===== src/rtl/pipe_pkg.sv =====
// Shared pipeline definitions: IF/ID state encoding, opcode constants and the
// long-opcode classifier used by the fetch/decode boundary register.
package pipe_pkg;

    typedef enum logic [0:0] {
        S_OPC = 1'b0,
        S_IMM = 1'b1
    } state_e;

    localparam logic [3:0] LONG_OPC_HI = 4'hC;
    localparam logic [7:0] INT_OPC     = 8'hF8;

    // An opcode whose high nibble is LONG_OPC_HI is followed by an immediate byte.
    function automatic logic is_long_opc(input logic [7:0] opc);
        return (opc[7:4] == LONG_OPC_HI);
    endfunction

endpackage


===== src/rtl/if_id_long_reg_if.sv =====
// Fetch-to-decode bus of the IF/ID register: fetched byte and PCs in,
// assembled instruction, PCs and status out.
interface if_id_long_reg_if;

    logic       stall_D;
    logic       flush_D;
    logic [7:0] instr_F;
    logic [7:0] pc_F;
    logic [7:0] pc_plus_1_F;
    logic [7:0] instr_D;
    logic [7:0] imm_D;
    logic [7:0] pc_D;
    logic [7:0] pc_plus_1_D;
    logic       valid_D;
    logic       imm_pending;

    modport master (
        output stall_D, flush_D, instr_F, pc_F, pc_plus_1_F,
        input  instr_D, imm_D, pc_D, pc_plus_1_D, valid_D, imm_pending
    );

    modport slave (
        input  stall_D, flush_D, instr_F, pc_F, pc_plus_1_F,
        output instr_D, imm_D, pc_D, pc_plus_1_D, valid_D, imm_pending
    );

endinterface


===== src/rtl/if_id_long_reg.sv =====
// IF/ID register that assembles 1- or 2-byte instructions from a byte-wide fetch.
// Optional interrupt injection is enabled by defining IF_ID_INT_EN.
module if_id_long_reg
    import pipe_pkg::*;
(
    input  logic                    clk,
    input  logic                    reset,
`ifdef IF_ID_INT_EN
    input  logic                    int_req,
`endif
    if_id_long_reg_if.slave         bus
);

    state_e     state_q, state_d;
    logic [7:0] instr_q, instr_d;
    logic [7:0] imm_q, imm_d;
    logic [7:0] pc_q, pc_d;
    logic [7:0] pc1_q, pc1_d;
    logic       valid_q, valid_d;

`ifdef IF_ID_INT_EN
    logic       int_req_q, int_req_d;
    logic       int_pend_q, int_pend_d;
    logic       int_rise_s;
`endif

    // Next-state and next-output computation; flush outranks stall.
    always_comb begin
        state_d = state_q;
        instr_d = instr_q;
        imm_d   = imm_q;
        pc_d    = pc_q;
        pc1_d   = pc1_q;
        valid_d = valid_q;
`ifdef IF_ID_INT_EN
        int_req_d  = int_req;
        int_rise_s = int_req & ~int_req_q;
        int_pend_d = int_pend_q | int_rise_s;
`endif
        if (bus.flush_D) begin
            state_d = S_OPC;
            instr_d = 8'h00;
            imm_d   = 8'h00;
            pc_d    = 8'h00;
            pc1_d   = 8'h00;
            valid_d = 1'b0;
        end else if (bus.stall_D) begin
            state_d = state_q;
        end else begin
            case (state_q)
                S_OPC: begin
`ifdef IF_ID_INT_EN
                    if (int_pend_q) begin
                        // Injected op replaces this fetch; return address is the dropped byte's PC.
                        instr_d    = INT_OPC;
                        imm_d      = 8'h00;
                        pc_d       = bus.pc_F;
                        pc1_d      = bus.pc_F;
                        valid_d    = 1'b1;
                        state_d    = S_OPC;
                        int_pend_d = int_rise_s;
                    end else begin
`endif
                        instr_d = bus.instr_F;
                        imm_d   = 8'h00;
                        pc_d    = bus.pc_F;
                        pc1_d   = bus.pc_plus_1_F;
                        if (is_long_opc(bus.instr_F)) begin
                            valid_d = 1'b0;
                            state_d = S_IMM;
                        end else begin
                            valid_d = 1'b1;
                            state_d = S_OPC;
                        end
`ifdef IF_ID_INT_EN
                    end
`endif
                end
                S_IMM: begin
                    // Opcode and its PC stay; only the immediate and the next PC advance.
                    imm_d   = bus.instr_F;
                    pc1_d   = bus.pc_plus_1_F;
                    valid_d = 1'b1;
                    state_d = S_OPC;
                end
                default: begin
                    state_d = S_OPC;
                    valid_d = 1'b0;
                end
            endcase
        end
    end

    // State and output registers with asynchronous active-low reset.
    always_ff @(posedge clk or negedge reset) begin
        if (!reset) begin
            state_q <= S_OPC;
            instr_q <= 8'h00;
            imm_q   <= 8'h00;
            pc_q    <= 8'h00;
            pc1_q   <= 8'h00;
            valid_q <= 1'b0;
        end else begin
            state_q <= state_d;
            instr_q <= instr_d;
            imm_q   <= imm_d;
            pc_q    <= pc_d;
            pc1_q   <= pc1_d;
            valid_q <= valid_d;
        end
    end

`ifdef IF_ID_INT_EN
    // Interrupt edge detector and pending latch; survives flushes.
    always_ff @(posedge clk or negedge reset) begin
        if (!reset) begin
            int_req_q  <= 1'b0;
            int_pend_q <= 1'b0;
        end else begin
            int_req_q  <= int_req_d;
            int_pend_q <= int_pend_d;
        end
    end
`endif

    assign bus.instr_D     = instr_q;
    assign bus.imm_D       = imm_q;
    assign bus.pc_D        = pc_q;
    assign bus.pc_plus_1_D = pc1_q;
    assign bus.valid_D     = valid_q;
    assign bus.imm_pending = (state_q == S_IMM);

endmodule

===== src/flat_wrapper.sv =====
// flat-port wrapper written by rule: the top's interface ports become plain ports
module if_id_long_reg_flat import pipe_pkg::*;
  (clk, reset, bus_stall_D, bus_flush_D, bus_instr_F, bus_pc_F, bus_pc_plus_1_F, bus_instr_D, bus_imm_D, bus_pc_D, bus_pc_plus_1_D, bus_valid_D, bus_imm_pending);
  if_id_long_reg_if bus_i ();
  input  logic clk;
  input  logic reset;
  input wire logic [$bits(bus_i.stall_D)-1:0] bus_stall_D;
  input wire logic [$bits(bus_i.flush_D)-1:0] bus_flush_D;
  input wire logic [$bits(bus_i.instr_F)-1:0] bus_instr_F;
  input wire logic [$bits(bus_i.pc_F)-1:0] bus_pc_F;
  input wire logic [$bits(bus_i.pc_plus_1_F)-1:0] bus_pc_plus_1_F;
  output wire logic [$bits(bus_i.instr_D)-1:0] bus_instr_D;
  output wire logic [$bits(bus_i.imm_D)-1:0] bus_imm_D;
  output wire logic [$bits(bus_i.pc_D)-1:0] bus_pc_D;
  output wire logic [$bits(bus_i.pc_plus_1_D)-1:0] bus_pc_plus_1_D;
  output wire logic [$bits(bus_i.valid_D)-1:0] bus_valid_D;
  output wire logic [$bits(bus_i.imm_pending)-1:0] bus_imm_pending;
  assign bus_i.stall_D = bus_stall_D;
  assign bus_i.flush_D = bus_flush_D;
  assign bus_i.instr_F = bus_instr_F;
  assign bus_i.pc_F = bus_pc_F;
  assign bus_i.pc_plus_1_F = bus_pc_plus_1_F;
  assign bus_instr_D = bus_i.instr_D;
  assign bus_imm_D = bus_i.imm_D;
  assign bus_pc_D = bus_i.pc_D;
  assign bus_pc_plus_1_D = bus_i.pc_plus_1_D;
  assign bus_valid_D = bus_i.valid_D;
  assign bus_imm_pending = bus_i.imm_pending;
  if_id_long_reg u_core (.clk(clk), .reset(reset), .bus(bus_i));
endmodule

===== config.mk =====
export PLATFORM = asap7
export DESIGN_NAME = if_id_long_reg_flat
export DESIGN_NICKNAME = d
export VERILOG_FILES = /design/src/rtl/pipe_pkg.sv /design/src/rtl/if_id_long_reg_if.sv /design/src/rtl/if_id_long_reg.sv /design/src/flat_wrapper.sv
export SDC_FILE = /design/constraint.sdc
export NUM_CORES = 1
export LEC_CHECK = 0
export BUFFER_PORTS_ARGS = -buffer_cell BUFx4_ASAP7_75t_R
export CAP_MARGIN = 20
export CORE_MARGIN = 0.75
export CORE_UTILIZATION = 45
export CORNER = TC
export CTS_CLUSTER_SIZE = 16
export DETAILED_ROUTE_END_ITERATION = 8
export PLACE_DENSITY = 0.73
export SKIP_CTS_REPAIR_TIMING = 1
export SLEW_MARGIN = 25
export SYNTH_ARGS = -nofsm -noshare
export SYNTH_HDL_FRONTEND = slang
export SYNTH_SLANG_ARGS = --single-unit
export TNS_END_PERCENT = 100

===== constraint.sdc =====
# times in ps, capacitances in fF
create_clock -name clk -period 444 [get_ports clk]
set_clock_uncertainty 20 [all_clocks]
set_input_delay 66.6 -clock clk [delete_from_list [all_inputs] [get_ports clk]]
set_output_delay 66.6 -clock clk [all_outputs]
set_load 2 [all_outputs]

==> results.txt, run 1 <==
----------------------------------------------------
[STA]
  Normalized max-slew margin ... 72.6%
  Worst setup margin ... 138 ps
  Transition at the pin with the smallest max-transition slack ... 87.7 ps
  Maximum clock frequency ... 3270 MHz
  Minimum period implied by the final worst setup slack ... 306 ps
  Final worst-path cycle share ... 69.0%
  Final setup violation count ... 0
  Count of final hold-check violations ... 0
  Unrepaired setup endpoints after global routing ... false
  Number of pins with negative max-slew slack in the final report ... 0
  Total negative slack for setup checks ... 0 ps

[Status]
  Status ... complete, no violations

[Floorplan]
  Initial cell density of the core ... 46.8%
  Width of the chip ... 8.77 um
  Placement row count ... 26
  Total I/O pin count ... 62
  Core Box Area ... 50.8 um2
  Die Y ... 8.77 um
  Floorplan die area ... 76.9 um2

[Clock network]
  Clock tree from TritonCTS ... done
  H-tree Lvls ... 2
  Clock root buffer master ... BUFx2_ASAP7_75t_R
  Inserted Clock Buffers ... 5
  Sink count of the clock tree ... 34
  Insertion delay to the later sink of the worst-skew pair ... 50 ps
  Clock-pin slew of the registers on the worst-case setup and hold paths ... 30 ps
  CTS Buffer Depth ... 2

[Synthesis]
  Cells taking the most area after synthesis ... DFFASRHQNx1_ASAP7_75t_R, AND2x2_ASAP7_75t_R, OA21x2_ASAP7_75t_R
  Share of the yosys chip area belonging to registers ... 54.2%
  Mean post-synth cell area ... 0.149 um2
  Combined area of all synthesized cells ... 23.8 um2
  Top-area cell type share of the netlist area ... 54.2%
  Yosys Warn Count ... 1
  Largest area contributor in the netlist ... DFFASRHQNx1_ASAP7_75t_R
  Synthesized instance count ... 160
  FF+latch count, synth ... 34
  Count of different cell masters after synthesis ... 20

[Routing]
  Detailed-route via count ... 1679
  Number of detailed-route iterations in the first pass ... 2
  Post-DR wirelength/cell ... 1.48 um
  Final WL ... 449 um
  DRT antenna net count ... 0
  Vias per cell ... 5.54
  Detailed Route Iter0 Violations ... 41
  DRC ... 0

[Placed design]
  Pre-CTS WS ... 191 ps
  Post-DP HPWL ... 334 um
  Final estimated routing congestion in global placement ... 0.546
  IO buf count ... 61
  Placed cells ... 296

[Global routing]
  GR Overflow Total ... 0
  Pin count of the biggest net entering global routing ... 35
  Wire length of the first global-routing pass ... 754 um
  GRT Util Overall ... 7.77%
  Number of global-route vias before repair ... 1652

[Pwr]
  Power per Cell Area ... 4380 nW/um2
  Total leakage power ... 25.5 nW
  Worst IR Drop VDD ... 1.04 mV

[Final layout]
  Net count of the finished layout ... 279
  Share of cells above drive strength 1 ... 51.4%
  Footprint of the flip-flops and latches ... 12.9 um2
  Post-Layout Cell Count ... 303
  Filler Cell Count ... 279
  N_diodes ... 0
  Combined area of the multi-input logic cells ... 8.00 um2
  Most common library cell in the layout ignoring fill and taps ... BUFx4_ASAP7_75t_R
  Area growth syn-to-layout ... 36.2%
  Commonest non-fill, non-tap cells in the layout ... BUFx4_ASAP7_75t_R, INVx1_ASAP7_75t_R, DFFASRHQNx1_ASAP7_75t_R, TIEHIx1_ASAP7_75t_R, AND2x2_ASAP7_75t_R

[Worst setup path]
  Endpoint arrival time on the critical path ... 220 ps
  Data required time of the critical path ... 357 ps
  Maximum fanout encountered on the critical timing path ... 11
  Critical path startpoint category ... flop
  Endpoint kind of the worst setup timing path ... primary output
  Path type of the worst setup path ... flop to primary output

[Run]
  Number of violations of the max-capacitance limit ... 0

[Min path]
  Path category of the worst min-delay check ... input port to asynchronous set/reset pin

----------------------------------------------------
==> stage by stage <==
stage          total power (W)  hold slack [ps]  instance area, um2  util (%)
2_1_floorplan        0.0000849             25.4                25.2         -
3_3_place_gp          0.000100             46.7                31.9      62.7
3_5_place_dp          0.000101             46.0                31.9      62.7
4_1_cts               0.000143             3.96                32.4      63.7
5_1_grt               0.000147             2.08                32.4      63.7
6_report              0.000142             3.01                32.4      63.7
==> sequential cells by signal, indices dropped and copies added (netlist names) <==
| register | cells |
|---|---|
| u_core.bus.instr_D | 8 |
| u_core.bus.valid_D | 1 |
| u_core.bus.pc_plus_1_D | 8 |
| u_core.bus.imm_D | 8 |
| u_core.bus.pc_D | 8 |
| u_core.bus.imm_pending | 1 |
==> final cells by class <==
class | instances | area share, %
inverter | 38 | 5.36
sequential | 34 | 39.8
timing repair buffer | 61 | 19.2
tap | 52 | 4.68
tie | 34 | 4.59
clock buffer | 7 | 1.58
multi-input combinational | 77 | 24.7
==> Yosys cell counts <==
| library cell | n |
|---|---|
| INVx1_ASAP7_75t_R | 35 |
| DFFASRHQNx1_ASAP7_75t_R | 34 |
| AND2x2_ASAP7_75t_R | 25 |
| OA21x2_ASAP7_75t_R | 17 |
| AO22x2_ASAP7_75t_R | 10 |
| AND3x1_ASAP7_75t_R | 9 |
| AO21x1_ASAP7_75t_R | 6 |
| OA211x2_ASAP7_75t_R | 5 |
| BUFx6f_ASAP7_75t_R | 4 |
| BUFx2_ASAP7_75t_R | 3 |
| BUFx3_ASAP7_75t_R | 2 |
| INVx3_ASAP7_75t_R | 2 |
| AND3x4_ASAP7_75t_R | 1 |
| AND4x1_ASAP7_75t_R | 1 |
| AO22x1_ASAP7_75t_R | 1 |
| AOI221x1_ASAP7_75t_R | 1 |
| BUFx4f_ASAP7_75t_R | 1 |
| INVx2_ASAP7_75t_R | 1 |
| NAND2x1_ASAP7_75t_R | 1 |
| TIEHIx1_ASAP7_75t_R | 1 |
==> worst max-delay path: stages, from the launching register on <==
cell,delay [ps]
DFFASRHQNx1_ASAP7_75t_R,98
INVx3_ASAP7_75t_R,35
BUFx4_ASAP7_75t_R,36
==> final timing paths <==
kind / start / end / slack, ps / cells after the start
setup reg to reg: u_core.bus.imm_pending$_DFFE_PN0P_ / u_core.bus.pc_D[4]$_DFFE_PN0P_ / 197 / 3
hold / removal: reset / u_core.bus.pc_plus_1_D[3]$_DFFE_PN0P_ / 3 / 1
setup / recovery: u_core.bus.imm_pending$_DFFE_PN0P_ / bus_imm_pending / 138 / 2
min in group clk: bus_flush_D / u_core.bus.valid_D$_DFFE_PN0P_ / 10 / 2
max in group asynchronous: reset / u_core.bus.instr_D[1]$_DFFE_PN0P_ / 370 / 1
hold reg to reg: u_core.bus.valid_D$_DFFE_PN0P_ / u_core.bus.valid_D$_DFFE_PN0P_ / 46 / 1
==> routing by layer <==
| layer | wire length, um | up-vias | GRT usage, % |
|---|---|---|---|
| M4 | 40 | 49 | 2.84 |
| M7 | 0 | - | 0 |
| M2 | 164 | 866 | 16.8 |
| M1 | - | 647 | - |
| M6 | 0 | 0 | 0 |
| M3 | 207 | 117 | 14.4 |
| M5 | 36 | 0 | 4.40 |
==> kinds of logic (layout without fill, tap and decap cells) <==
logic type	Yosys count	in the layout	synth area share (%)
AOI/OAI and AO/OA	40	40	19.5
other	1	34	0.184
and+or+nand+nor	37	37	14.2
buffers and inverters	48	106	11.9
DFF	34	34	54.2
==> power breakdown <==
part	internal (W)	switching (W)
Combinational	0.0000187	0.0000170
Sequential	0.0000616	0.00000138
Clock	0.0000159	0.0000274
Note: power is estimated with default switching activity, not from simulation.
==> run 2: changes to the inputs <==
- clock period: 444 -> 305 ps (I/O delays scaled with it)
==> run 2 against run 1 <==
Clock power grew 98%. First-iteration DRC count down 59%. Via count is 3.1% higher. Largest cell class unchanged. Cell count is 6.3% higher. Routed wire length down 1.3%. Core utilization is 3.2 points higher. Critical path type unchanged.
==> results.txt, run 2 (synthesis gave the netlist of run 1 again) <==
----------------------------------------------------
[Status]
  Status ... complete, no violations

[Final layout]
  Share of cells above drive strength 1 ... 54.8%
  Area growth syn-to-layout ... 43.1%
  Post-Layout Cell Count ... 322
  Commonest non-fill, non-tap cells in the layout ... BUFx4_ASAP7_75t_R, INVx1_ASAP7_75t_R, DFFASRHQNx1_ASAP7_75t_R, TIEHIx1_ASAP7_75t_R, AND2x2_ASAP7_75t_R
  Net count of the finished layout ... 297
  Most common library cell in the layout ignoring fill and taps ... BUFx4_ASAP7_75t_R
  Filler Cell Count ... 263
  N_diodes ... 0
  Post-route cell area ... 34.0 um2

[Clock network]
  Clock root buffer master ... BUFx2_ASAP7_75t_R
  Clock-pin slew of the registers on the worst-case setup and hold paths ... 32 ps
  CTS Buffer Depth ... 2
  Inserted Clock Buffers ... 5
  Clock tree from TritonCTS ... done
  Insertion delay to the later sink of the worst-skew pair ... 51 ps
  Sink count of the clock tree ... 34
  H-tree Lvls ... 2

[Routing]
  Post-DR wirelength/cell ... 1.38 um
  DRT antenna net count ... 0
  Wire length on M3 ... 207 um
  Vias per cell ... 5.38
  M2 routed wirelength after detailed routing ... 162 um
  Number of detailed-route iterations in the first pass ... 3
  Detailed-route via count ... 1731
  Detailed-routed wire length on M4 ... 38 um
  Final WL ... 443 um
  DRC ... 0
  Detailed Route Iter0 Violations ... 17

[Worst setup path]
  Data required time of the critical path ... 239 ps
  Endpoint kind of the worst setup timing path ... primary output
  Maximum fanout encountered on the critical timing path ... 11
  Critical path buffers and inverters ... 2
  Worst reg-to-reg setup slack ... 96 ps
  Sequence of cells on the critical path ... INVx3 -> BUFx4
  Endpoint arrival time on the critical path ... 183 ps
  Critical path startpoint category ... flop
  Endpoint of the most critical register-to-register path ... u_core.bus.pc_D[2]$_DFFE_PN0P_
  Crit path largest cell delay ... 73 ps
  Cell type group with the largest total delay on the critical path ... flip-flops
  R2R depth ... 3
  Critical Path Slowest Stage Cell ... DFFASRHQNx1_ASAP7_75t_R
  Path type of the worst setup path ... flop to primary output
  Beginning of the worst register-to-register path ... u_core.bus.imm_pending$_DFFE_PN0P_

[Pwr]
  Share of total power in sequential cells ... 39.2%
  Power per Cell Area ... 6850 nW/um2
  Worst IR Drop VDD ... 2.49 mV
  Internal Pwr Total ... 0.000164 W
  Net switching power of the design ... 0.0000690 W
  Relative contribution of the clock network to total power ... 36.9%
  Total leakage power ... 27.3 nW
  Portion of total power attributed to combinational logic ... 23.9%
  Switching fraction of total power ... 29.6%

[Placed design]
  Post-DP HPWL ... 330 um
  IO buf count ... 61
  Placed cells ... 297
  Final estimated routing congestion in global placement ... 0.546
  Post-Place Cell Area ... 31.9 um2
  Pre-CTS WS ... 72.3 ps

[STA]
  Final worst-path cycle share ... 81.4%
  Maximum clock frequency ... 4030 MHz
  Transition at the pin with the smallest max-transition slack ... 111 ps
  Worst setup margin ... 56.7 ps
  Number of pins with negative max-slew slack in the final report ... 0
  Final setup violation count ... 0
  Total negative slack for setup checks ... 0 ps
  Normalized max-slew margin ... 65.2%
  Count of final hold-check violations ... 0
  Unrepaired setup endpoints after global routing ... false
  Minimum period implied by the final worst setup slack ... 248 ps

[Floorplan]
  Total I/O pin count ... 62
  Initial cell density of the core ... 46.8%
  Width of the chip ... 8.77 um
  Core Box Area ... 50.8 um2
  Die Y ... 8.77 um
  Placement row count ... 26
  Floorplan die area ... 76.9 um2

[Global routing]
  Wire length of the first global-routing pass ... 737 um
  GRT Util Overall ... 7.69%
  Number of global-route vias before repair ... 1656
  Pin count of the biggest net entering global routing ... 35
  GR Overflow Total ... 0

[Min path]
  End of the worst hold path ... u_core.bus.valid_D$_DFFE_PN0P_
  Path category of the worst min-delay check ... input port to flop
  Worst hold start ... bus_stall_D
  Cell depth of the worst min-delay path ... 2

[Run]
  Number of violations of the max-capacitance limit ... 0

----------------------------------------------------
## run 2: cell types whose count changed in the layout (fill, tap and decap cells not counted), sizes merged
cell / change
BUF: +19
## run 2: metrics by stage
step                      hold slack [ps]  power, W  util [%]
final                                7.66  0.000233      66.9
after global routing                 6.66  0.000242      66.9
after CTS                           -17.1  0.000231      64.5
after detailed placement             43.3  0.000146      62.9
after global placement               43.9  0.000146      62.9
after floorplan                      4.59  0.000124         -
## run 2: layout make-up
class                      instances  area [um2]  area share [%]
timing repair buffer              79        7.55            22.2
sequential                        34        12.9            37.9
tap                               52        1.52            4.46
multi-input combinational         77        8.00            23.5
clock buffer                       8       0.816            2.40
inverter                          38        1.74            5.10
tie                               34        1.49            4.37
## run 2: worst max-delay path by stage
stage,from,to,cells after the start
after floorplan,u_core.bus.imm_pending$_DFFE_PN0P_,u_core.bus.instr_D[4]$_DFFE_PN0P_,5
after global placement,bus_stall_D,u_core.bus.pc_D[0]$_DFFE_PN0P_,4
after detailed placement,bus_stall_D,u_core.bus.pc_D[0]$_DFFE_PN0P_,4
after CTS,u_core.bus.imm_pending$_DFFE_PN0P_,bus_imm_pending,2
after global routing,u_core.bus.imm_pending$_DFFE_PN0P_,bus_imm_pending,2
final,u_core.bus.imm_pending$_DFFE_PN0P_,bus_imm_pending,2
## run 2: worst reg2reg max path: stages (launching register included)
cell	delay, ps
DFFASRHQNx1_ASAP7_75t_R	73
INVx3_ASAP7_75t_R	25
OA21x2_ASAP7_75t_R	42
AO22x2_ASAP7_75t_R	32
## run 2: metal layers
metal,part of all wire (%),vias up,track usage (%)
M7,0,-,0
M6,0,0,0
M5,7.9,0,4.51
M4,8.6,50,2.74
M3,47,114,14.0
M2,37,883,16.8
M1,-,684,-
## run 2: power groups by stage
stage	logic, W	clock network (W)	registers (W)
global placement	0.0000519	0	0.0000942
floorplan	0.0000296	0	0.0000940
global route	0.0000588	0.0000915	0.0000917
CTS	0.0000523	0.0000869	0.0000914
detailed placement	0.0000521	0	0.0000942
finish	0.0000557	0.0000859	0.0000914
==> run 3: changes to the inputs <==
- clock period: 305 -> 240 ps (I/O delays scaled with it)
==> run 3 against run 2 <==
Routed wire length grew 7.0%. Register-to-register slack lost 65 ps. Global-route usage grew 0.071 points. Combinational power grew 34%. Critical path type unchanged. Sequential share of layout area shrank 1.2 points. Sequential power grew 27%. Count of clock-buffer cells in the layout is the same. Largest cell class unchanged. Final area grew 3.3%.
==> results.txt, run 3 (synthesis gave the netlist of run 1 again) <==
----------------------------------------------------
[Global routing]
  Number of global-route vias before repair ... 1692
  GR Overflow Total ... 0
  Routing usage on M3 ... 14.6%
  GRT Util Overall ... 7.76%
  Pin count of the biggest net entering global routing ... 35
  Most congested layer reported by global routing ... M2
  M4 GRT Util ... 2.95%
  M2 Usage GRT ... 15.9%
  Wire length of the first global-routing pass ... 742 um

[Placed design]
  Placed cells ... 299
  Final estimated routing congestion in global placement ... 0.539
  Post-DP HPWL ... 340 um
  IO buf count ... 61

[Final layout]
  Commonest non-fill, non-tap cells in the layout ... BUFx4_ASAP7_75t_R, INVx1_ASAP7_75t_R, DFFASRHQNx1_ASAP7_75t_R, TIEHIx1_ASAP7_75t_R, BUFx2_ASAP7_75t_R
  Net count of the finished layout ... 312
  Area growth syn-to-layout ... 47.9%
  Most common library cell in the layout ignoring fill and taps ... BUFx4_ASAP7_75t_R
  N_diodes ... 0
  Share of cells above drive strength 1 ... 56.8%
  Post-Layout Cell Count ... 337

[Worst setup path]
  Endpoint arrival time on the critical path ... 169 ps
  Data required time of the critical path ... 184 ps
  Worst reg-to-reg setup slack ... 32 ps
  Path type of the worst setup path ... flop to primary output
  Critical path startpoint category ... flop
  Maximum fanout encountered on the critical timing path ... 5
  Endpoint kind of the worst setup timing path ... primary output

[Routing]
  Detailed-route via count ... 1863
  Final WL ... 474 um
  DRC ... 0
  DRT antenna net count ... 0
  Vias per cell ... 5.53
  Detailed Route Iter0 Violations ... 20
  Post-DR wirelength/cell ... 1.41 um
  Number of detailed-route iterations in the first pass ... 2

[Clock network]
  H-tree Lvls ... 2
  Clock-pin slew of the registers on the worst-case setup and hold paths ... 30 ps
  Sink count of the clock tree ... 34
  Clock root buffer master ... BUFx2_ASAP7_75t_R
  Inserted Clock Buffers ... 5
  Clock tree from TritonCTS ... done
  CTS Buffer Depth ... 2
  Insertion delay to the later sink of the worst-skew pair ... 50 ps

[STA]
  Final worst-path cycle share ... 93.6%
  Count of final hold-check violations ... 0
  Unrepaired setup endpoints after global routing ... false
  Transition at the pin with the smallest max-transition slack ... 142 ps
  Maximum clock frequency ... 4450 MHz
  Final setup violation count ... 0
  Total negative slack for setup checks ... 0 ps
  Normalized max-slew margin ... 55.6%
  Number of pins with negative max-slew slack in the final report ... 0
  Minimum period implied by the final worst setup slack ... 225 ps

[Pwr]
  Share of total power in sequential cells ... 38.8%
  Total Power Consumption ... 0.000300 W
  Net switching power of the design ... 0.0000884 W
  Worst IR Drop VDD ... 2.15 mV
  Portion of total power attributed to combinational logic ... 24.9%
  Total leakage power ... 28.7 nW
  Switching fraction of total power ... 29.5%
  Internal Pwr Total ... 0.000211 W
  Relative contribution of the clock network to total power ... 36.3%
  Power per Cell Area ... 8530 nW/um2

[Min path]
  Path category of the worst min-delay check ... input port to flop

[Floorplan]
  Width of the chip ... 8.77 um
  Placement row count ... 26
  Total I/O pin count ... 62
  Die Y ... 8.77 um
  Core Box Area ... 50.8 um2
  Initial cell density of the core ... 46.8%
  Floorplan die area ... 76.9 um2

[Status]
  Status ... complete, no violations

[Run]
  Number of violations of the max-capacitance limit ... 0

----------------------------------------------------
run 3: area by class of cell:
type | count | area [um2]
fillers | 275 | 15.7
well taps | 52 | 1.52
multi-input cells | 77 | 8.00
repair buffers | 93 | 8.65
inverters | 38 | 1.74
tie cells | 34 | 1.49
clock buffers | 8 | 0.816
repair inverters | 1 | 0.0437
flip-flops and latches | 34 | 12.9
run 3: path summary, 6_finish.rpt:
check	startpoint	to	depth (start not counted)
max in group asynchronous	reset	u_core.bus.instr_D[7]$_DFFE_PN0P_	3
hold / removal	bus_instr_F[4]	u_core.bus.instr_D[4]$_DFFE_PN0P_	3
setup reg to reg	u_core.bus.imm_pending$_DFFE_PN0P_	u_core.bus.imm_D[6]$_DFFE_PN0P_	4
setup / recovery	u_core.bus.imm_pending$_DFFE_PN0P_	bus_imm_pending	2
min in group asynchronous	reset	u_core.bus.pc_plus_1_D[3]$_DFFE_PN0P_	3
hold reg to reg	u_core.bus.valid_D$_DFFE_PN0P_	u_core.bus.valid_D$_DFFE_PN0P_	1
run 3: routing by layer:
layer,part of all wire [%],wire length (um)
M7,0,0
M6,0,0
M5,8.4,40
M4,7.6,36
M3,49,232
M2,35,165
run 3: critical path, stage by stage (launching register included):
cell	delay, ps
DFFASRHQNx1_ASAP7_75t_R	76
INVx3_ASAP7_75t_R	20
BUFx4f_ASAP7_75t_R	22
run 3: stage by stage:
stage	area [um2]	setup WS, ps	utilization [%]	hold WS [ps]
floorplan	25.2	47.5	-	-5.16
global placement	32.1	30.8	63.2	34.3
detailed placement	32.1	25.9	63.2	34.8
CTS	32.9	0.717	64.8	-26.9
global route	35.1	6.23	69.2	0.740
finish	35.1	15.3	69.2	5.43
run 3: power groups by stage:
stage | logic (W) | clock network, W | registers [W]
floorplan | 0.0000376 | 0 | 0.000119
finish | 0.0000746 | 0.000109 | 0.000116
global route | 0.0000785 | 0.000116 | 0.000117
detailed placement | 0.0000670 | 0 | 0.000120
global placement | 0.0000668 | 0 | 0.000120
CTS | 0.0000672 | 0.000111 | 0.000116
